## config.mk

```make
export PLATFORM = ihp-sg13g2
export DESIGN_NAME = prog_memory_loader
export DESIGN_NICKNAME = d
export VERILOG_FILES = /design/src/rtl/prog_memory_loader.sv
export SDC_FILE = /design/constraint.sdc
export NUM_CORES = 1
export LEC_CHECK = 0
export BUFFER_PORTS_ARGS = -buffer_cell sg13g2_buf_4
export CAP_MARGIN = 20
export CORE_AREA = 20 20 440 443
export DETAILED_ROUTE_END_ITERATION = 8
export DIE_AREA = 0 0 460 463
export PLACE_DENSITY = 0.7
export SYNTH_ARGS = -nofsm -noshare
export SYNTH_HDL_FRONTEND = slang
export SYNTH_SLANG_ARGS = --single-unit
```

## constraint.sdc

```tcl
create_clock -name clk -period 4.3 [get_ports clk]
set_clock_uncertainty 0.2 [all_clocks]
set_input_delay 0.43 -clock clk [delete_from_list [all_inputs] [get_ports clk]]
set_output_delay 0.43 -clock clk [all_outputs]
set_load 0.1 [all_outputs]
```

## src/rtl/prog_memory_loader.sv

```systemverilog
// Program memory with a debounced pushbutton loader that assembles instruction
// words chunk by chunk, plus a registered, clock-enabled fetch port.
module prog_memory_loader #(
  parameter int DATA_W       = 16,
  parameter int CHUNK_W      = 4,
  parameter int ADDR_W       = 6,
  parameter int DEBOUNCE_CYC = 4
) (
  input  logic                                clk,
  input  logic                                reset,
  input  logic                                button,
  input  logic [CHUNK_W-1:0]                  instruction,
  input  logic                                load_mode,
  input  logic                                clk_enable,
  input  logic [ADDR_W-1:0]                   read_address,
  output logic [DATA_W-1:0]                   instruction_out,
  output logic [DATA_W-1:0]                   led_ins,
  output logic [$clog2(DATA_W/CHUNK_W)-1:0]   chunk_idx,
  output logic [ADDR_W:0]                     load_count,
  output logic                                full
);

  localparam int NCHUNK = DATA_W / CHUNK_W;
  localparam int CIW    = $clog2(NCHUNK);
  localparam int DEPTH  = 2 ** ADDR_W;
  localparam int DCW    = $clog2(DEBOUNCE_CYC + 1);

  typedef enum logic [1:0] {
    S_IDLE,
    S_ASSEMBLE,
    S_FULL
  } state_t;

  logic             r_sync1;
  logic             r_sync;
  logic             r_flt;
  logic             r_flt_d;
  logic [DCW-1:0]   r_dcnt;

  state_t           r_state;
  logic [DATA_W-1:0] r_asm;
  logic [CIW-1:0]   r_chunk_idx;
  logic [ADDR_W:0]  r_load_count;
  logic [DATA_W-1:0] r_rdata;
  logic [DATA_W-1:0] r_mem [DEPTH];

  logic             w_stb;
  logic             w_abort;
  logic             w_accept;
  logic             w_last;
  logic             w_wr_en;
  logic [DATA_W-1:0] w_next_word;

  // Synchroniser and debounce: a new level must persist DEBOUNCE_CYC cycles.
  always_ff @(posedge clk or posedge reset) begin
    if (reset) begin
      r_sync1 <= 1'b0;
      r_sync  <= 1'b0;
      r_flt   <= 1'b0;
      r_flt_d <= 1'b0;
      r_dcnt  <= '0;
    end else begin
      r_sync1 <= button;
      r_sync  <= r_sync1;
      r_flt_d <= r_flt;
      if (r_sync == r_flt) begin
        r_dcnt <= '0;
      end else if (r_dcnt == DCW'(DEBOUNCE_CYC - 1)) begin
        r_flt  <= r_sync;
        r_dcnt <= '0;
      end else begin
        r_dcnt <= r_dcnt + DCW'(1);
      end
    end
  end

  assign w_stb       = r_flt & ~r_flt_d;
  assign w_abort     = ~load_mode & (r_chunk_idx != '0);
  // load_mode low already blocks acceptance, so an abort always wins over a strobe.
  assign w_accept    = w_stb & load_mode & (r_state != S_FULL);
  assign w_last      = (r_chunk_idx == CIW'(NCHUNK - 1));
  assign w_wr_en     = w_accept & w_last;
  assign w_next_word = {r_asm[DATA_W-CHUNK_W-1:0], instruction};

  always_ff @(posedge clk or posedge reset) begin
    if (reset) begin
      r_state      <= S_IDLE;
      r_asm        <= '0;
      r_chunk_idx  <= '0;
      r_load_count <= '0;
    end else if (w_abort) begin
      r_state     <= S_IDLE;
      r_asm       <= '0;
      r_chunk_idx <= '0;
    end else if (w_accept) begin
      r_asm <= w_next_word;
      if (w_last) begin
        r_chunk_idx  <= '0;
        r_load_count <= r_load_count + (ADDR_W+1)'(1);
        r_state      <= (r_load_count == (ADDR_W+1)'(DEPTH - 1)) ? S_FULL : S_IDLE;
      end else begin
        r_chunk_idx <= r_chunk_idx + CIW'(1);
        r_state     <= S_ASSEMBLE;
      end
    end
  end

  always_ff @(posedge clk) begin
    if (w_wr_en) begin
      r_mem[r_load_count[ADDR_W-1:0]] <= w_next_word;
    end
  end

  // Read-first: a same-edge write is not visible until the following enabled edge.
  always_ff @(posedge clk or posedge reset) begin
    if (reset) begin
      r_rdata <= '0;
    end else if (clk_enable) begin
      r_rdata <= r_mem[read_address];
    end
  end

  assign instruction_out = r_rdata;
  assign led_ins         = r_asm;
  assign chunk_idx       = r_chunk_idx;
  assign load_count      = r_load_count;
  assign full            = (r_state == S_FULL);

endmodule

```

## ihp-sg13g2_excerpts/config.mk

```make
# From ihp-sg13g2/config.mk (excerpt)
# The design's config.mk overrides what is set with ?=.
export DONT_USE_CELLS += \
sg13g2_lgcp_1 \
sg13g2_sighold \
sg13g2_slgcp_1 \
sg13g2_dfrbp_2
export CORE_MARGIN ?= 17.5
export PLACE_DENSITY ?= 0.65
export MIN_ROUTING_LAYER    ?= Metal2
export MAX_ROUTING_LAYER    ?= Metal5
```

## ihp-sg13g2_excerpts/tech.lef

```lef
# From ihp-sg13g2/lef/sg13g2_tech.lef (excerpt)
LAYER Metal2
  TYPE ROUTING ;
  DIRECTION VERTICAL ;
  PITCH 0.48 ;
  WIDTH 0.20 ;
END Metal2
LAYER Metal3
  TYPE ROUTING ;
  DIRECTION HORIZONTAL ;
  PITCH 0.42 ;
  WIDTH 0.20 ;
END Metal3
LAYER Metal4
  TYPE ROUTING ;
  DIRECTION VERTICAL ;
  PITCH 0.48 ;
  WIDTH 0.20 ;
END Metal4
LAYER Metal5
  TYPE ROUTING ;
  DIRECTION HORIZONTAL ;
  PITCH 0.42 ;
  WIDTH 0.20 ;
END Metal5
# From ihp-sg13g2/lef/sg13g2_stdcell.lef (excerpt)
SITE CoreSite
  CLASS CORE ;
  SIZE 0.48 BY 3.78 ;
END CoreSite
```

## ihp-sg13g2_excerpts/setRC.tcl

```tcl
# From ihp-sg13g2/setRC.tcl (excerpt)
# Resistance in kohm and capacitance in pF, per um of wire. Final timing uses extracted values instead.
set_layer_rc -layer Metal2 -resistance 2.53519E-03 -capacitance 1.69121E-04
set_layer_rc -layer Metal3 -resistance 1.54329E-03 -capacitance 1.82832E-04
set_layer_rc -layer Metal4 -resistance 6.31424E-04 -capacitance 1.66454E-04
set_layer_rc -layer Metal5 -resistance 6.84051E-04 -capacitance 8.57431E-05
set_wire_rc -signal -resistance 2.07259E-03 -capacitance 1.73072E-04
set_wire_rc -clock -resistance 2.48603E-03 -capacitance 1.44812E-04
```

## ihp-sg13g2_excerpts/cells.lib

```liberty
/* An excerpt, not the whole library; the values are those that the flow read. Cells: for some kinds
   of gate, the type with the most total area after synthesis of run 1. It also covers part of the
   worst setup path after layout of run 1. Delay tables are given for some arcs of that path, cut to
   the rows and columns near its slews and loads. Where several tables fit an arc's edges, the
   slowest sets its delay; tables that set no delay on this path are left out. Further tables are
   examples, with their first few index points only. Everything else is left out. */
/* ihp-sg13g2/lib/sg13g2_stdcell_typ_1p20V_25C.lib */
library (sg13g2_stdcell_typ_1p20V_25C) {
  delay_model : table_lookup;
  capacitive_load_unit (1,pf);
  leakage_power_unit : "1pW";
  time_unit : "1ns";
  voltage_unit : "1V";
  input_threshold_pct_fall : 50;
  input_threshold_pct_rise : 50;
  nom_temperature : 25;
  nom_voltage : 1.2;
  output_threshold_pct_fall : 50;
  output_threshold_pct_rise : 50;
  slew_lower_threshold_pct_fall : 20;
  slew_lower_threshold_pct_rise : 20;
  slew_upper_threshold_pct_fall : 80;
  slew_upper_threshold_pct_rise : 80;
  operating_conditions (sg13g2_stdcell_typ_1p20V_25C) {
    process : 1;
    temperature : 25;
    voltage : 1.2;
  }
  power_lut_template (POWER_7x7ds1) {
    variable_1 : input_transition_time;
    variable_2 : total_output_net_capacitance;
  }
  lu_table_template (TIMING_DELAY_7x7ds1) {
    variable_1 : input_net_transition;
    variable_2 : total_output_net_capacitance;
  }
  power_lut_template (passive_POWER_7x1ds1) {
    variable_1 : input_transition_time;
  }
  cell (sg13g2_buf_4) {
    area : 14.5152;
    cell_leakage_power : 337.354;
    pin (X) {
      direction : "output";
      function : "A";
      max_capacitance : 1.2;
    }
    pin (A) {
      direction : "input";
      capacitance : 0.00370215;
    }
  }
  cell (sg13g2_dfrbpq_1) {
    area : 48.9888;
    cell_leakage_power : 510.516;
    pin (Q) {
      direction : "output";
      function : "IQ";
      max_capacitance : 0.3;
    }
    pin (CLK) {
      direction : "input";
      capacitance : 0.00276968;
      internal_power () {
        rise_power (passive_POWER_7x1ds1) {
          index_1 ("0.0186, 0.0966, 0.174");
          values ( \
            "0.0110468, 0.0106605, 0.0106869" \
          );
        }
      }
    }
    pin (D) {
      direction : "input";
      capacitance : 0.00141962;
    }
    pin (RESET_B) {
      direction : "input";
      capacitance : 0.00508666;
    }
    ff (IQ,IQN) {
      clear : "RESET_B'";
      clocked_on : "CLK";
      next_state : "D";
    }
  }
  cell (sg13g2_dlygate4sd3_1) {
    area : 16.3296;
    pin (X) {
      direction : "output";
      function : "A";
      max_capacitance : 0.3;
      timing () {
        related_pin : "A";
        timing_sense : positive_unate;
        timing_type : combinational;
        cell_rise (TIMING_DELAY_7x7ds1) {
          index_1 ("0.0186, 0.0966, 0.174");
          index_2 ("0.001, 0.0234");
          values ( \
            "0.345051, 0.422955", \
            "0.385669, 0.463611", \
            "0.415674, 0.493533" \
          );
        }
      }
    }
    pin (A) {
      direction : "input";
      capacitance : 0.00150175;
    }
  }
  cell (sg13g2_mux2_1) {
    area : 18.144;
    cell_leakage_power : 246.339;
    pin (X) {
      direction : "output";
      function : "(!S*A0)+(S*A1)";
      max_capacitance : 0.3;
      timing () {
        related_pin : "S";
        timing_sense : negative_unate;
        timing_type : combinational;
        when : "(A0 * !A1)";
        cell_fall (TIMING_DELAY_7x7ds1) {
          index_1 ("0.174, 0.3294");
          index_2 ("0.001, 0.0234");
          values ( \
            "0.193266, 0.259153", \
            "0.223782, 0.289763" \
          );
        }
      }
      internal_power () {
        related_pin : "S";
        rise_power (POWER_7x7ds1) {
          index_1 ("0.0186, 0.0966");
          index_2 ("0.001, 0.0234, 0.039");
          values ( \
            "0.00907677, 0.00945737, 0.00948487", \
            "0.00898543, 0.00934673, 0.00940513" \
          );
        }
      }
    }
    pin (A0) {
      direction : "input";
      capacitance : 0.00278055;
    }
    pin (A1) {
      direction : "input";
      capacitance : 0.00288461;
    }
    pin (S) {
      direction : "input";
      capacitance : 0.00505031;
    }
  }
  cell (sg13g2_nand2_1) {
    area : 7.2576;
    cell_leakage_power : 81.2456;
    pin (Y) {
      direction : "output";
      function : "!(A*B)";
      max_capacitance : 0.3;
    }
    pin (A) {
      direction : "input";
      capacitance : 0.00288593;
    }
    pin (B) {
      direction : "input";
      capacitance : 0.00297812;
    }
  }
  cell (sg13g2_nand3_1) {
    area : 9.072;
    pin (Y) {
      direction : "output";
      function : "!(A*B*C)";
      max_capacitance : 0.3;
      timing () {
        related_pin : "B";
        timing_sense : negative_unate;
        timing_type : combinational;
        cell_fall (TIMING_DELAY_7x7ds1) {
          index_1 ("0.0966, 0.174");
          index_2 ("0.001, 0.0234, 0.039, 0.0648");
          values ( \
            "0.0793009, 0.223065, 0.316535, 0.470481", \
            "0.0964369, 0.254611, 0.349713, 0.504202" \
          );
        }
      }
    }
    pin (A) {
      direction : "input";
      capacitance : 0.00287977;
    }
    pin (B) {
      direction : "input";
      capacitance : 0.00300949;
    }
    pin (C) {
      direction : "input";
      capacitance : 0.00297917;
    }
  }
  cell (sg13g2_nor2_1) {
    area : 7.2576;
    cell_leakage_power : 82.9235;
    pin (Y) {
      direction : "output";
      function : "!(A+B)";
      max_capacitance : 0.3;
      timing () {
        related_pin : "A";
        timing_sense : negative_unate;
        timing_type : combinational;
        cell_rise (TIMING_DELAY_7x7ds1) {
          index_1 ("0.0966, 0.174, 0.3294");
          index_2 ("0.0648, 0.108, 0.18");
          values ( \
            "0.442904, 0.691418, 1.10509", \
            "0.471306, 0.720053, 1.13415", \
            "0.528871, 0.778382, 1.19248" \
          );
        }
      }
    }
    pin (A) {
      direction : "input";
      capacitance : 0.00304068;
    }
    pin (B) {
      direction : "input";
      capacitance : 0.00291906;
    }
  }
}
```

**Word level (Yosys, flattened, before mapping)**

Memories as Yosys holds them, arrays and structs flattened. A register that Yosys moved wholly into a read port is not among the register bits.
Cells that the tools add are included.

- Reductions and logical operators: 4
- Muxes and demuxes: 13
- Bitwise gates (word level): 9
- Eq/ne operators: 6
- Add/subtract/negate cells: 3

Operator list:

| operator | count |
|---|---|
| 2-to-1 mux 16 bit | 2 |
| 2-to-1 mux 2 bit | 7 |
| adder 7 x 1 -> 7 bit (second input constant) | 1 |
| equality test 7 x 6 -> 1 bit (second input constant) | 1 |
| 2-to-1 mux 3 bit | 2 |
| AND 1 bit | 5 |
| equality test 2 bit (second input constant) | 2 |
| inverter 1 bit | 4 |
| nonzero test 2 bit | 2 |
| adder 3 x 1 -> 3 bit (second input constant) | 1 |
| equality test 3 x 2 -> 1 bit (second input constant) | 1 |
| AND reduction 3 bit | 1 |
| adder 2 x 1 -> 2 bit (second input constant) | 1 |
| 2-to-1 mux 1 bit | 2 |
| != test 2 bit (second input constant) | 1 |
| AND reduction 2 bit | 1 |
| equality test 1 bit | 1 |

- Memories kept: 1
- Register bits: 34
- Word-level logic and storage cells: 45
- Output and inout bits: 42
- RAM bits: 1024

Memory list:

| name | words | width | read ports | clocked after Yosys merged registers in | write ports | line | text |
|---|---|---|---|---|---|---|---|
| r_mem | 64 | 16 | 1 | 1 | 1 | 45 | `logic [DATA_W-1:0] r_mem [DEPTH];` |

**Longest topological paths before layout**

Gate-level depths: netlist of run 1.

- Word-level depth: 7
- Mapped depth: 11
- Depth with buffers taken out: 5

**Least setup slack after synthesis of run 1**

OpenSTA, ideal clock, no wires.

- Kind: register to register
- Start: register r_chunk_idx[0] (netlist: chunk_idx[0])
- End: memory r_mem[43][10]
- Clock period less this slack: 1.924 ns
- Required time: 3.978 ns
- Path slack: 2.376 ns
- Data arrival time: 1.602 ns
- Library setup time: 0.122 ns
- Stages on the path, launching flop included: 11
- Cell sequence: dfrbpq_1 buf_8 nand2_1 nor3_2 buf_8 buf_16 nand4_1 nor2_1 buf_8 buf_16 mux2_1

- Cells in the longest elaborated chain, start to end: 4

RTL lines:

| item | line | text |
|---|---|---|
| start, declared | 42 | `logic [CIW-1:0] r_chunk_idx;` |
| start signal, assigned | 102 | `r_chunk_idx <= r_chunk_idx + CIW'(1);` |
| equality test 2 bit | 81 | `assign w_last = (r_chunk_idx == CIW'(NCHUNK - 1));` |
| AND 1 bit | 82 | `assign w_wr_en = w_accept & w_last;` |
| 2-to-1 mux 1 bit | 109 | `if (w_wr_en) begin` |
| 2-to-1 mux 1 bit (implied by the code) | 110 | `r_mem[r_load_count[ADDR_W-1:0]] <= w_next_word;` |
| end, declared | 45 |  |

Every way passes these cells.

**Worst setup path in the final report of run 1**

- Start: input port load_mode
- End: memory r_mem[50][11]

- Cells in the longest elaborated chain, start to end: 5

RTL lines:

| item | line | text |
|---|---|---|
| start, declared | 13 | `input logic load_mode,` |
| AND 1 bit (2 in a row) | 80 | `assign w_accept = w_stb & load_mode & (r_state != S_FULL);` |
| AND 1 bit | 82 |  |
| 2-to-1 mux 1 bit | 109 |  |
| 2-to-1 mux 1 bit (implied by the code) | 110 |  |

Every way passes these cells.

**Use of the excerpt's cells after synthesis of run 1**

Instances and area:

| cell type | count | area (µm²) |
|---|---|---|
| dfrbpq_1 | 1074 | 52614.0 |
| mux2_1 | 1086 | 19704.4 |
| buf_4 | 102 | 1480.6 |
| nand2_1 | 95 | 689.5 |
| nor2_1 | 75 | 544.3 |
| nand3_1 | 20 | 181.4 |
| types not in the excerpt (27) | 775 | 15688.7 |
| total | 3227 | 90902.8 |

**Worst setup path after layout of run 1, arc by arc**

Extracted parasitics: loads include the wires, and delays are computed at the effective capacitance, not at the whole load.

- Kind: input to register
- Input arrival: 0.4300 ns

Arc by arc:

| cell type | pins | edge in and out | input wire delay (ns) | input slew (ns) | fanout | output load (pF) | arc delay (ns) | arrival at the output (ns) |
|---|---|---|---|---|---|---|---|---|
| dlygate4sd3_1 | A to X | rise to rise | 0.0000 | 0.0001 | 1 | 0.0045 | 0.3476 | 0.7777 |
| buf_4 | A to X | rise to rise | 0.0000 | 0.0399 | 4 | 0.0162 | 0.0947 | 0.8724 |
| nand3b_1 | B to Y | rise to fall | 0.0001 | 0.0336 | 4 | 0.0163 | 0.1551 | 1.0276 |
| nor3_2 | B to Y | fall to rise | 0.0002 | 0.1571 | 2 | 0.0328 | 0.2516 | 1.2794 |
| buf_1 | A to X | rise to rise | 0.0017 | 0.2396 | 8 | 0.0309 | 0.2048 | 1.4859 |
| buf_1 | A to X | rise to rise | 0.0005 | 0.1325 | 8 | 0.0322 | 0.1835 | 1.6699 |
| nand3_1 | B to Y | rise to fall | 0.0003 | 0.1372 | 3 | 0.0251 | 0.2493 | 1.9195 |
| nor2_1 | A to Y | fall to rise | 0.0000 | 0.2264 | 6 | 0.0673 | 0.5030 | 2.4225 |
| buf_1 | A to X | rise to rise | 0.0036 | 0.5751 | 4 | 0.0267 | 0.2481 | 2.6742 |
| buf_1 | A to X | rise to rise | 0.0003 | 0.1187 | 8 | 0.0680 | 0.2785 | 2.9531 |
| mux2_1 | S to X | rise to fall | 0.0015 | 0.2806 | 1 | 0.0034 | 0.2212 | 3.1758 |

- Data arrival time: 3.1758 ns
- Required time: 4.3850 ns
- Path slack: 1.2091 ns

==> results.tsv, run 1 <==
stage	metric	value	unit
power	Comb power frac	0.067	
synthesis	Yosys top cell area share	0.5788	
synthesis	Yosys top cell by area	dfrbpq_1	
route	First-pass DRT Iterations	4	
setup_path	CP endpoint kind	register	
synthesis	Compound-Gate Fraction of Synth Area	0.01041	
setup_path	CP arrival	3.18	ns
cells_and_area	Final Util	0.6060	
global_route	vias in the first global route	30870	
power	power after layout	25.11	mW
cells_and_area	Area Growth Syn to Fin	17.35	%
power	Pint	20.69	mW
global_route	largest net degree at the start of global routing	17	
place	hpwl dp	134.1	mm
timing	slew margin rel.	0.6920	
synthesis	sequential share of the synthesized area	0.5788	
timing	Setup-failing EPs final	0	
run	max-cap violations	0	
synthesis	YS warnings	1	
synthesis	multiplexer area fraction after synthesis	0.3325	
clock_tree	Num CTS Buffers	184	
setup_path	FF-to-FF End	r_mem[50][11]$_DFFE_PP_	
die	die height	463	um
route	violation count after the first detailed-routing iteration	1295	
clock_tree	CTS root buf	buf_16	
synthesis	mapped cell area	0.09090	mm^2
synthesis	most instantiated cells after synthesis	1,086 x mux2_1, 1,074 x dfrbpq_1, 276 x mux4_1, 164 x buf_1, 102 x buf_4	
timing	max-slew violation count	0	
synthesis	Syn Area/Cell	28.17	um^2
synthesis	most common flop cell mapped by yosys	dfrbpq_1	
die	Starting Density	0.5164	
synthesis	largest cells by area after synthesis	dfrbpq_1 58%, mux2_1 22%, mux4_1 12%, buf_4 1.6%, buf_1 1.3%	
cells_and_area	n_diodes	0	
min_path	Min-Delay Startpoint	r_flt$_DFFE_PP0P_	
route	Post-Route WL	178.8	mm
power	Leak	5117	nW
setup_path	crit-path max FO	8	
timing	unrepaired setup endpoints after global routing	no	
cells_and_area	Final Cell Area	0.1067	mm^2
die	die width	460	um
setup_path	Worst EP required	4.38	ns
timing	post-layout min period	3.091	ns
clock_tree	post-CTS sizing	0	
min_path	hold path cells	0	
timing	max-fanout violation count	1	
synthesis	Netlist cell types	33	
die	Core Box Area	0.1760	mm^2
setup_path	R2R cell count	9	
setup_path	cell seen most often among critical-path stages	buf_1	
global_route	initial antenna violation count	1	
timing	slew of the pin with the lowest slew margin	0.7723	ns
die	row count	111	
route	DR vias	28280	
synthesis	largest family of logic cells by synthesized area	multiplexers	
setup_path	Critical-path top delay cell	nor2_1	
route	DRC viols	0	
synthesis	post-synthesis xor/xnor area fraction	0.001597	
setup_path	CP peak stage delay	0.50	ns
clock_tree	CTS tree	done	
synthesis	Mapped Cells	3227	
die	number of tapcells	0	
cells_and_area	nets@finish	4562	
place	Final GP Congestion	0.4970	
setup_path	worst-path cell chain	dlygate4sd3_1, buf_4, nand3b_1, nor3_2, buf_1, buf_1, nand3_1, nor2_1, buf_1, buf_1, mux2_1	
status	outcome	finished with violations	
power	Cell Pwr Density	235.3	mW/mm^2
route	Post-DRT Antenna Nets	0	
place	# port buffers	56	
clock_tree	Max clock buf depth	4	
power	Sw Ratio	0.1758	
clock_tree	CTS Sinks	1074	
synthesis	post-synthesis simple-gate area fraction	0.02711	
route	Avg WL per Cell	39.27	um
clock_tree	CTS clk-pin slew, worst paths	0.02	ns
global_route	GRT Overall Usage	0.1073	
setup_path	R2R Setup Slk	1.44	ns
power	VDD IR max	5659	uV
power	Psw	4.413	mW
setup_path	Setup CP Type	in -> reg	
power	power share of the clock group	0.384	
power	Sequential Power Share	0.549	
die	io pins	57	
synthesis	count leader, synth	mux2_1	
place	placed cell area	0.09788	mm^2
setup_path	reg-to-reg critical path startpoint	r_flt$_DFFE_PP0P_	
route	Via-to-Cell Ratio	6.211	
timing	f_max	323.5	MHz
timing	Total Neg Setup Slack	0	ns
clock_tree	CTS H-tree lvls	5	
timing	Final Hold Viols	0	
global_route	GR Overflow Total	0	
global_route	first-pass GRT wire length	258.8	mm
synthesis	FF+latch count, synth	1074	
cells_and_area	layout cell share with drive strength beyond 1	0.05820	
clock_tree	Worst-Skew Late Latency	0.41	ns
status	failing checks	fanout limit	
timing	period utilisation layout	0.7188	
die	Total Die Area	0.2130	mm^2
min_path	Worst Hold End	r_flt_d$_DFF_PP0_	
min_path	HP Class	reg -> reg	
setup_path	Worst Setup Start Kind	input port	
## metal layers
metal | wire [um] | GRT usage | vias to the layer above
Metal5 | 456 | 0.0008771 | -
Metal3 | 83440 | 0.1837 | 391
Metal2 | 90540 | 0.2454 | 13320
Metal1 | - | - | 14560
Metal4 | 4342 | 0.004210 | 10
## cells in the final DEF, fill, tap and decap left out, types with 8 or more instances in the layout
| master | instances |
|---|---|
| mux2_1 | 1086 |
| dfrbpq_1 | 1074 |
| tiehi | 1024 |
| buf_1 | 425 |
| mux4_1 | 276 |
| buf_16 | 192 |
| nand2_1 | 95 |
| nor2_1 | 75 |
| buf_4 | 56 |
| nand2b_1 | 36 |
| o21ai_1 | 33 |
| a21oi_1 | 28 |
| nand3_1 | 20 |
| nor4_1 | 13 |
| nor2b_1 | 13 |
| buf_2 | 13 |
| a22oi_1 | 12 |
| a221oi_1 | 12 |
| xnor2_1 | 10 |
| nor3_1 | 8 |
## cell families (layout without fill, tap and decap cells)
kind of cell              count (synthesis)  count (layout)
and+or+nand+nor                         292             292
DFF                                    1074            1074
buffers and inverters                   396             699
AOI/OAI and AO/OA                        92              92
muxes                                  1362            1362
xor gates and xnor gates                 10              10
other                                     1            1024
## flip-flops by register name, summed over array words and instances, names as in the netlist
name / flops
r_state: 2
chunk_idx: 2
r_sync1: 1
instruction_out: 16
r_sync: 1
load_count: 7
r_dcnt: 3
r_flt_d: 1
led_ins: 16
r_mem: 1024
r_flt: 1
## how the worst max path moves through the flow
stage | start | endpoint | slack, ns
floorplan | chunk_idx[0]$_DFFE_PP0P_ | r_mem[43][10]$_DFFE_PP_ | 2.38
global placement | load_mode | r_mem[50][9]$_DFFE_PP_ | 1.21
detailed placement | load_mode | r_mem[50][11]$_DFFE_PP_ | 1.19
CTS | load_mode | r_mem[11][0]$_DFFE_PP_ | 1.28
global route | load_mode | r_mem[11][0]$_DFFE_PP_ | 1.10
finish | load_mode | r_mem[50][11]$_DFFE_PP_ | 1.21
## worst max-delay path, delay by kind of cell
family	cells	cell delay, ns
simple gates	4	1.16
buf+inv	6	1.35
mux	1	0.22
## power groups by stage
stage	registers, mW	clock network (mW)	logic [mW]
5_1_grt	13.8	10.0	1.81
6_report	13.8	9.65	1.67
3_5_place_dp	13.9	0	1.66
3_3_place_gp	13.9	0	1.65
4_1_cts	13.8	9.66	1.67
2_1_floorplan	14.0	0	0.956
## repair_timing
| action | CTS | global route |
|---|---|---|
| hold buffers | 5 | 0 |
| hold endpoints to repair | 9 | 0 |
| setup buffers | 0 | 0 |
## metrics by stage
stage / setup slack (ns) / hold WS [ns] / instances
2_1_floorplan: 2.376 / -0.01642 / 4250
3_3_place_gp: 1.211 / -0.01550 / 4356
3_5_place_dp: 1.193 / -0.01578 / 4356
4_1_cts: 1.277 / 0.01368 / 4553
5_1_grt: 1.097 / 0.009533 / 4553
6_report: 1.209 / 0.04655 / 4553
## final cells by class
cell class / instances / area (um^2)
sequential: 1074 / 52610
clock buffer: 192 / 8709
timing repair buffer: 499 / 4097
tie: 1024 / 7432
multi-input combinational: 1756 / 33780
fill: 8010 / 69350
inverter: 8 / 45.36
No activity file was read; power rests on OpenSTA's default activity.
==> inputs of run 2 (changes only) <==
==> constraint.sdc (replaced) <==
create_clock -name clk -period 3.2 [get_ports clk]
set_clock_uncertainty 0.2 [all_clocks]
set_input_delay 0.32 -clock clk [delete_from_list [all_inputs] [get_ports clk]]
set_output_delay 0.32 -clock clk [all_outputs]
set_load 0.1 [all_outputs]
==> run 2 against run 1 <==
The run ends with hold timing, fanout limit unresolved. Setup slack worse by 0.79 ns. Critical path depth fell by 1. Register-to-register slack worse by 0.90 ns. Final cell count grew 0.86%. Routed wire length is 0.74% lower. Via count increased by 0.40%. Clock power up 34%. Utilization rose by 0.36 points. Critical endpoint is now r_mem[49][12]$_DFFE_PP_. Largest power group unchanged.
==> results.tsv, run 2 (synthesis results as in run 1) <==
stage	metric	value	unit
die	Core Box Area	0.1760	mm^2
die	row count	111	
route	Avg WL per Cell	38.64	um
die	Total Die Area	0.2130	mm^2
setup_path	Critical-path top delay cell	nor2_1	
cells_and_area	layout cell share with drive strength beyond 1	0.07607	
setup_path	R2R cell count	8	
route	First-pass DRT Iterations	5	
min_path	Worst Hold End	r_sync$_DFF_PP0_	
place	Inst Count DP	4389	
setup_path	Worst EP required	3.29	ns
global_route	GR Overflow Total	0	
cells_and_area	most frequent cells in the layout	1,086 x mux2_1, 1,074 x dfrbpq_1, 1,024 x tiehi	
setup_path	Worst Setup Start Kind	input port	
clock_tree	Max clock buf depth	4	
setup_path	Setup CP Type	in -> reg	
route	Metal3 wire len	80.50	mm
min_path	hold path cells	0	
route	violation count after the first detailed-routing iteration	1343	
setup_path	crit-path max FO	8	
route	Via-to-Cell Ratio	6.183	
status	outcome	finished with violations	
clock_tree	CTS tree	done	
global_route	first-pass GRT wire length	257.4	mm
clock_tree	Worst-Skew Late Latency	0.41	ns
timing	max-slew violation count	0	
route	DRC viols	0	
place	hpwl dp	134.1	mm
cells_and_area	Final Util	0.6097	
clock_tree	hold bufs inserted after CTS	7	
cells_and_area	fill count	8027	
die	die height	463	um
cells_and_area	Non-Filler Instances	4592	
power	power after layout	33.73	mW
timing	slew of the pin with the lowest slew margin	0.6580	ns
setup_path	CP endpoint kind	register	
global_route	vias in the first global route	31070	
route	Post-Route WL	177.4	mm
timing	slew margin rel.	0.7376	
timing	max-fanout violation count	2	
die	Starting Density	0.5164	
route	WL Metal2	92.46	mm
clock_tree	CTS clk-pin slew, worst paths	0.02	ns
cells_and_area	max reg flops	1024	
clock_tree	CTS H-tree lvls	5	
power	Leak	5082	nW
setup_path	reg-to-reg critical path startpoint	r_flt$_DFFE_PP0P_	
timing	Final Hold Viols	1	
global_route	initial antenna violation count	2	
timing	Setup-failing EPs final	0	
power	VDD IR max	4399	uV
route	Metal4 wire len	4.362	mm
min_path	HP Class	reg -> reg	
die	io pins	57	
timing	post-layout min period	2.781	ns
setup_path	Buffers & Inverters on Critical Path	5	
cells_and_area	Final Cell Area	0.1073	mm^2
cells_and_area	Area Growth Syn to Fin	18.05	%
route	Post-DRT Antenna Nets	0	
clock_tree	CTS root buf	buf_16	
timing	period utilisation layout	0.8690	
clock_tree	CTS Sinks	1074	
clock_tree	Num CTS Buffers	184	
route	DR vias	28390	
timing	Total Neg Setup Slack	0	ns
setup_path	R2R Setup Slk	0.54	ns
timing	unrepaired setup endpoints after global routing	no	
die	number of tapcells	0	
place	# port buffers	56	
status	failing checks	hold timing, fanout limit	
run	max-cap violations	0	
setup_path	CP arrival	2.87	ns
timing	f_max	359.6	MHz
die	die width	460	um
min_path	Min-Delay Startpoint	r_sync1$_DFF_PP0_	
place	Final GP Congestion	0.4787	
power	Cell Pwr Density	314.3	mW/mm^2
timing	hold_ws	-0.01050	ns
setup_path	worst-path cell chain	dlygate4sd3_1, buf_4, nand3b_1, nor3_2, buf_1, buf_1, nand3_1, nor2_1, buf_4, mux2_1	
global_route	GRT Overall Usage	0.1065	
setup_path	FF-to-FF End	r_mem[49][12]$_DFFE_PP_	
cells_and_area	most common cell after layout, fill and taps aside	mux2_1	
place	placed cell area	0.09847	mm^2
clock_tree	setup bufs post-CTS	0	
global_route	largest net degree at the start of global routing	17	
cells_and_area	nets@finish	4597	
clock_tree	post-CTS sizing	0	
setup_path	CP peak stage delay	0.49	ns
setup_path	delay-heaviest family, CP	simple AND/OR/NAND/NOR gates	
run 2: changes by cell type in the layout (fill, tap and decap cells not counted), sizes merged:
cell and change:
antennanp +4, dlygate4sd3 +2, buf +33
run 2: metal layers:
| metal | global-route usage | share of wire |
|---|---|---|
| Metal5 | 0 | 0.00066 |
| Metal3 | 0.1779 | 0.45 |
| Metal2 | 0.2500 | 0.52 |
| Metal4 | 0.004364 | 0.025 |
run 2: worst max path at each step:
stage,start,endpoint,cells after the start
after floorplan,chunk_idx[0]$_DFFE_PP0P_,r_mem[43][10]$_DFFE_PP_,10
after global placement,load_mode,r_mem[15][0]$_DFFE_PP_,7
after detailed placement,load_mode,r_mem[11][3]$_DFFE_PP_,9
after CTS,load_mode,r_mem[11][3]$_DFFE_PP_,10
after global routing,load_mode,r_mem[11][3]$_DFFE_PP_,10
final,load_mode,r_mem[49][12]$_DFFE_PP_,10
run 2: per-stage QoR:
step                      hold slack [ns]  worst slack [ns]
after floorplan                  -0.01642             1.276
after global placement           -0.01534            0.3640
after detailed placement         -0.01578            0.4050
after CTS                        0.002658            0.5067
after global routing             0.005869            0.3579
final                            -0.01050            0.4191
run 2: cell type report:
class                   instances  area [um^2]  share of cell area
inverters                       8        45.36           0.0004227
tie cells                    1024         7432             0.06925
multi-input cells            1756        33780              0.3147
flip-flops and latches       1074        52610              0.4903
clock buffers                 192         8709             0.08115
diodes                          4        21.77           0.0002029
repair buffers                534         4716             0.04394
run 2: where the power goes:
group,internal (mW),switching (mW)
Combinational,0.726,1.53
Sequential,18.4,0.183
Clock,8.73,4.20
Total,27.8,5.91
==> inputs of run 3 (changes only) <==
--- a/config.mk
+++ b/config.mk
@@ -7,9 +7,10 @@
 export LEC_CHECK = 0
 export BUFFER_PORTS_ARGS = -buffer_cell sg13g2_buf_4
 export CAP_MARGIN = 20
-export CORE_AREA = 20 20 440 443
+export CORE_AREA = 18 18 438 441
 export DETAILED_ROUTE_END_ITERATION = 8
-export DIE_AREA = 0 0 460 463
+export DIE_AREA = 0 0 456 459
+export MAX_ROUTING_LAYER = Metal4
 export PLACE_DENSITY = 0.7
 export SYNTH_ARGS = -nofsm -noshare
 export SYNTH_HDL_FRONTEND = slang
==> run 3 against run 2 <==
The flow finishes with violations (fanout limit). Global-route usage grew 4.6 points. Register-to-register slack gained 0.04 ns. Die area shrank 1.7%. Via count grew 0.98%. Flip-flop and latch count is the same.
==> results.tsv, run 3 (synthesis results as in run 1) <==
stage	metric	value	unit
global_route	first-pass GRT wire length	260.7	mm
clock_tree	post-CTS sizing	0	
global_route	GRT Overall Usage	0.1520	
timing	unrepaired setup endpoints after global routing	no	
power	VDD IR max	4925	uV
clock_tree	CTS H-tree lvls	5	
timing	max-slew violation count	0	
timing	Final Hold Viols	0	
clock_tree	CTS root buf	buf_16	
route	DR vias	28670	
place	hpwl dp	135.3	mm
setup_path	delay-heaviest family, CP	simple AND/OR/NAND/NOR gates	
clock_tree	setup bufs post-CTS	0	
setup_path	Worst EP required	3.29	ns
global_route	largest net degree at the start of global routing	17	
clock_tree	Num CTS Buffers	184	
setup_path	reg-to-reg critical path startpoint	r_flt$_DFFE_PP0P_	
die	Starting Density	0.5164	
die	io pins	57	
clock_tree	CTS tree	done	
status	failing checks	fanout limit	
cells_and_area	Final Util	0.6093	
setup_path	R2R Setup Slk	0.58	ns
die	number of tapcells	0	
timing	slew margin rel.	0.7345	
cells_and_area	most frequent cells in the layout	1,086 x mux2_1, 1,074 x dfrbpq_1, 1,024 x tiehi	
cells_and_area	n_diodes	0	
setup_path	CP Launch Point	load_mode	
setup_path	crit-path max FO	8	
die	Core Box Area	0.1760	mm^2
timing	max-fanout violation count	1	
setup_path	Setup CP Type	in -> reg	
cells_and_area	layout cell share with drive strength beyond 1	0.07857	
timing	Total Neg Setup Slack	0	ns
die	row count	111	
timing	slew of the pin with the lowest slew margin	0.6658	ns
place	Inst Count DP	4383	
run	max-cap violations	0	
cells_and_area	max reg flops	1024	
place	Final GP Congestion	0.7063	
global_route	vias in the first global route	31310	
clock_tree	CTS clk-pin slew, worst paths	0.02	ns
clock_tree	Worst-Skew Late Latency	0.42	ns
route	Post-Route WL	179.6	mm
cells_and_area	Non-Filler Instances	4582	
setup_path	CP peak stage delay	0.51	ns
cells_and_area	nets@finish	4591	
die	die height	459	um
route	Avg WL per Cell	39.21	um
timing	Setup-failing EPs final	0	
setup_path	worst-path cell chain	dlygate4sd3_1, buf_4, nand3b_1, nor3_2, buf_1, buf_1, nand3_1, nor2_1, buf_2, mux2_1	
cells_and_area	Area Growth Syn to Fin	17.98	%
setup_path	CP arrival	2.84	ns
timing	post-layout min period	2.743	ns
route	Via-to-Cell Ratio	6.257	
clock_tree	Max clock buf depth	4	
power	Cell Pwr Density	314.8	mW/mm^2
setup_path	Buffers & Inverters on Critical Path	5	
die	Total Die Area	0.2093	mm^2
setup_path	cell seen most often among critical-path stages	buf_1	
setup_path	CP endpoint kind	register	
setup_path	Worst Setup Start Kind	input port	
power	Leak	5087	nW
global_route	GR Overflow Total	0	
route	Post-DRT Antenna Nets	0	
route	violation count after the first detailed-routing iteration	1420	
global_route	initial antenna violation count	3	
place	# port buffers	56	
timing	f_max	364.6	MHz
timing	period utilisation layout	0.8572	
place	pre-CTS WS	0.3935	ns
setup_path	Critical-path top delay cell	nor2_1	
min_path	Min-Delay Startpoint	r_flt$_DFFE_PP0P_	
status	outcome	finished with violations	
min_path	HP Class	reg -> reg	
timing	setup ws final	0.4570	ns
die	die width	456	um
cells_and_area	most common cell after layout, fill and taps aside	mux2_1	
cells_and_area	Final Cell Area	0.1073	mm^2
place	placed cell area	0.09843	mm^2
clock_tree	CTS Sinks	1074	
cells_and_area	fill count	8029	
route	First-pass DRT Iterations	5	
route	DRC viols	0	
[run 3: cell count changes in the layout (fill, tap and decap cells not counted), sizes merged]
cell / delta
antennanp: -4
buf: -6
[run 3: path summary, 6_finish.rpt]
kind                                                    to  cells past startpoint
hold reg to reg                          r_flt_d$_DFF_PP0_                      0
min in group asynchronous           led_ins[6]$_DFFE_PP0P_                      2
hold / removal                           r_flt_d$_DFF_PP0_                      0
setup / recovery                   r_mem[10][14]$_DFFE_PP_                     10
setup reg to reg                   r_mem[10][14]$_DFFE_PP_                      8
max in group asynchronous  instruction_out[14]$_DFFE_PP0P_                      5
[run 3: per-stage QoR]
stage	power [mW]	hold slack (ns)
2_1_floorplan	20.09	-0.01642
3_3_place_gp	20.94	-0.01578
3_5_place_dp	20.94	-0.01578
4_1_cts	33.78	0.02590
5_1_grt	34.50	0.03470
6_report	33.76	0.04309
[run 3: routing by layer]
layer   GRT usage  routed length [um]  up-vias
Metal1          -                   -    14610
Metal2     0.2609               92340    13610
Metal3     0.1837               82710      452
Metal4   0.003276                4601        0
Metal5          -                   0        -
[run 3: area by class of cell]
cell class	instances	area, um^2	share of cell area
tie cells	1024	7432	0.06929
multi-input cells	1756	33780	0.3149
clock buffers	192	8709	0.08120
flip-flops and latches	1074	52610	0.4906
inverters	8	45.36	0.0004229
repair buffers	528	4674	0.04358
[run 3: worst reg2reg max path: cells and delay by family (launching register included)]
family | cells | stage delay (ns)
flip-flops | 1 | 0.21
AND/OR/NAND/NOR | 4 | 1.26
buffers and inverters | 3 | 0.64
multiplexers | 1 | 0.19
[run 3: what timing repair did]
item | CTS | global route
hold endpoints to repair | 21 | 0
endpoints found under the setup margin | 0 | 0
hold buffers | 7 | 0
[run 3: power breakdown]
group,switching (mW),total (mW),internal (mW)
Clock,4.22,13.0,8.73
Combinational,1.52,2.24,0.723
Sequential,0.207,18.6,18.4
Total,5.95,33.8,27.8
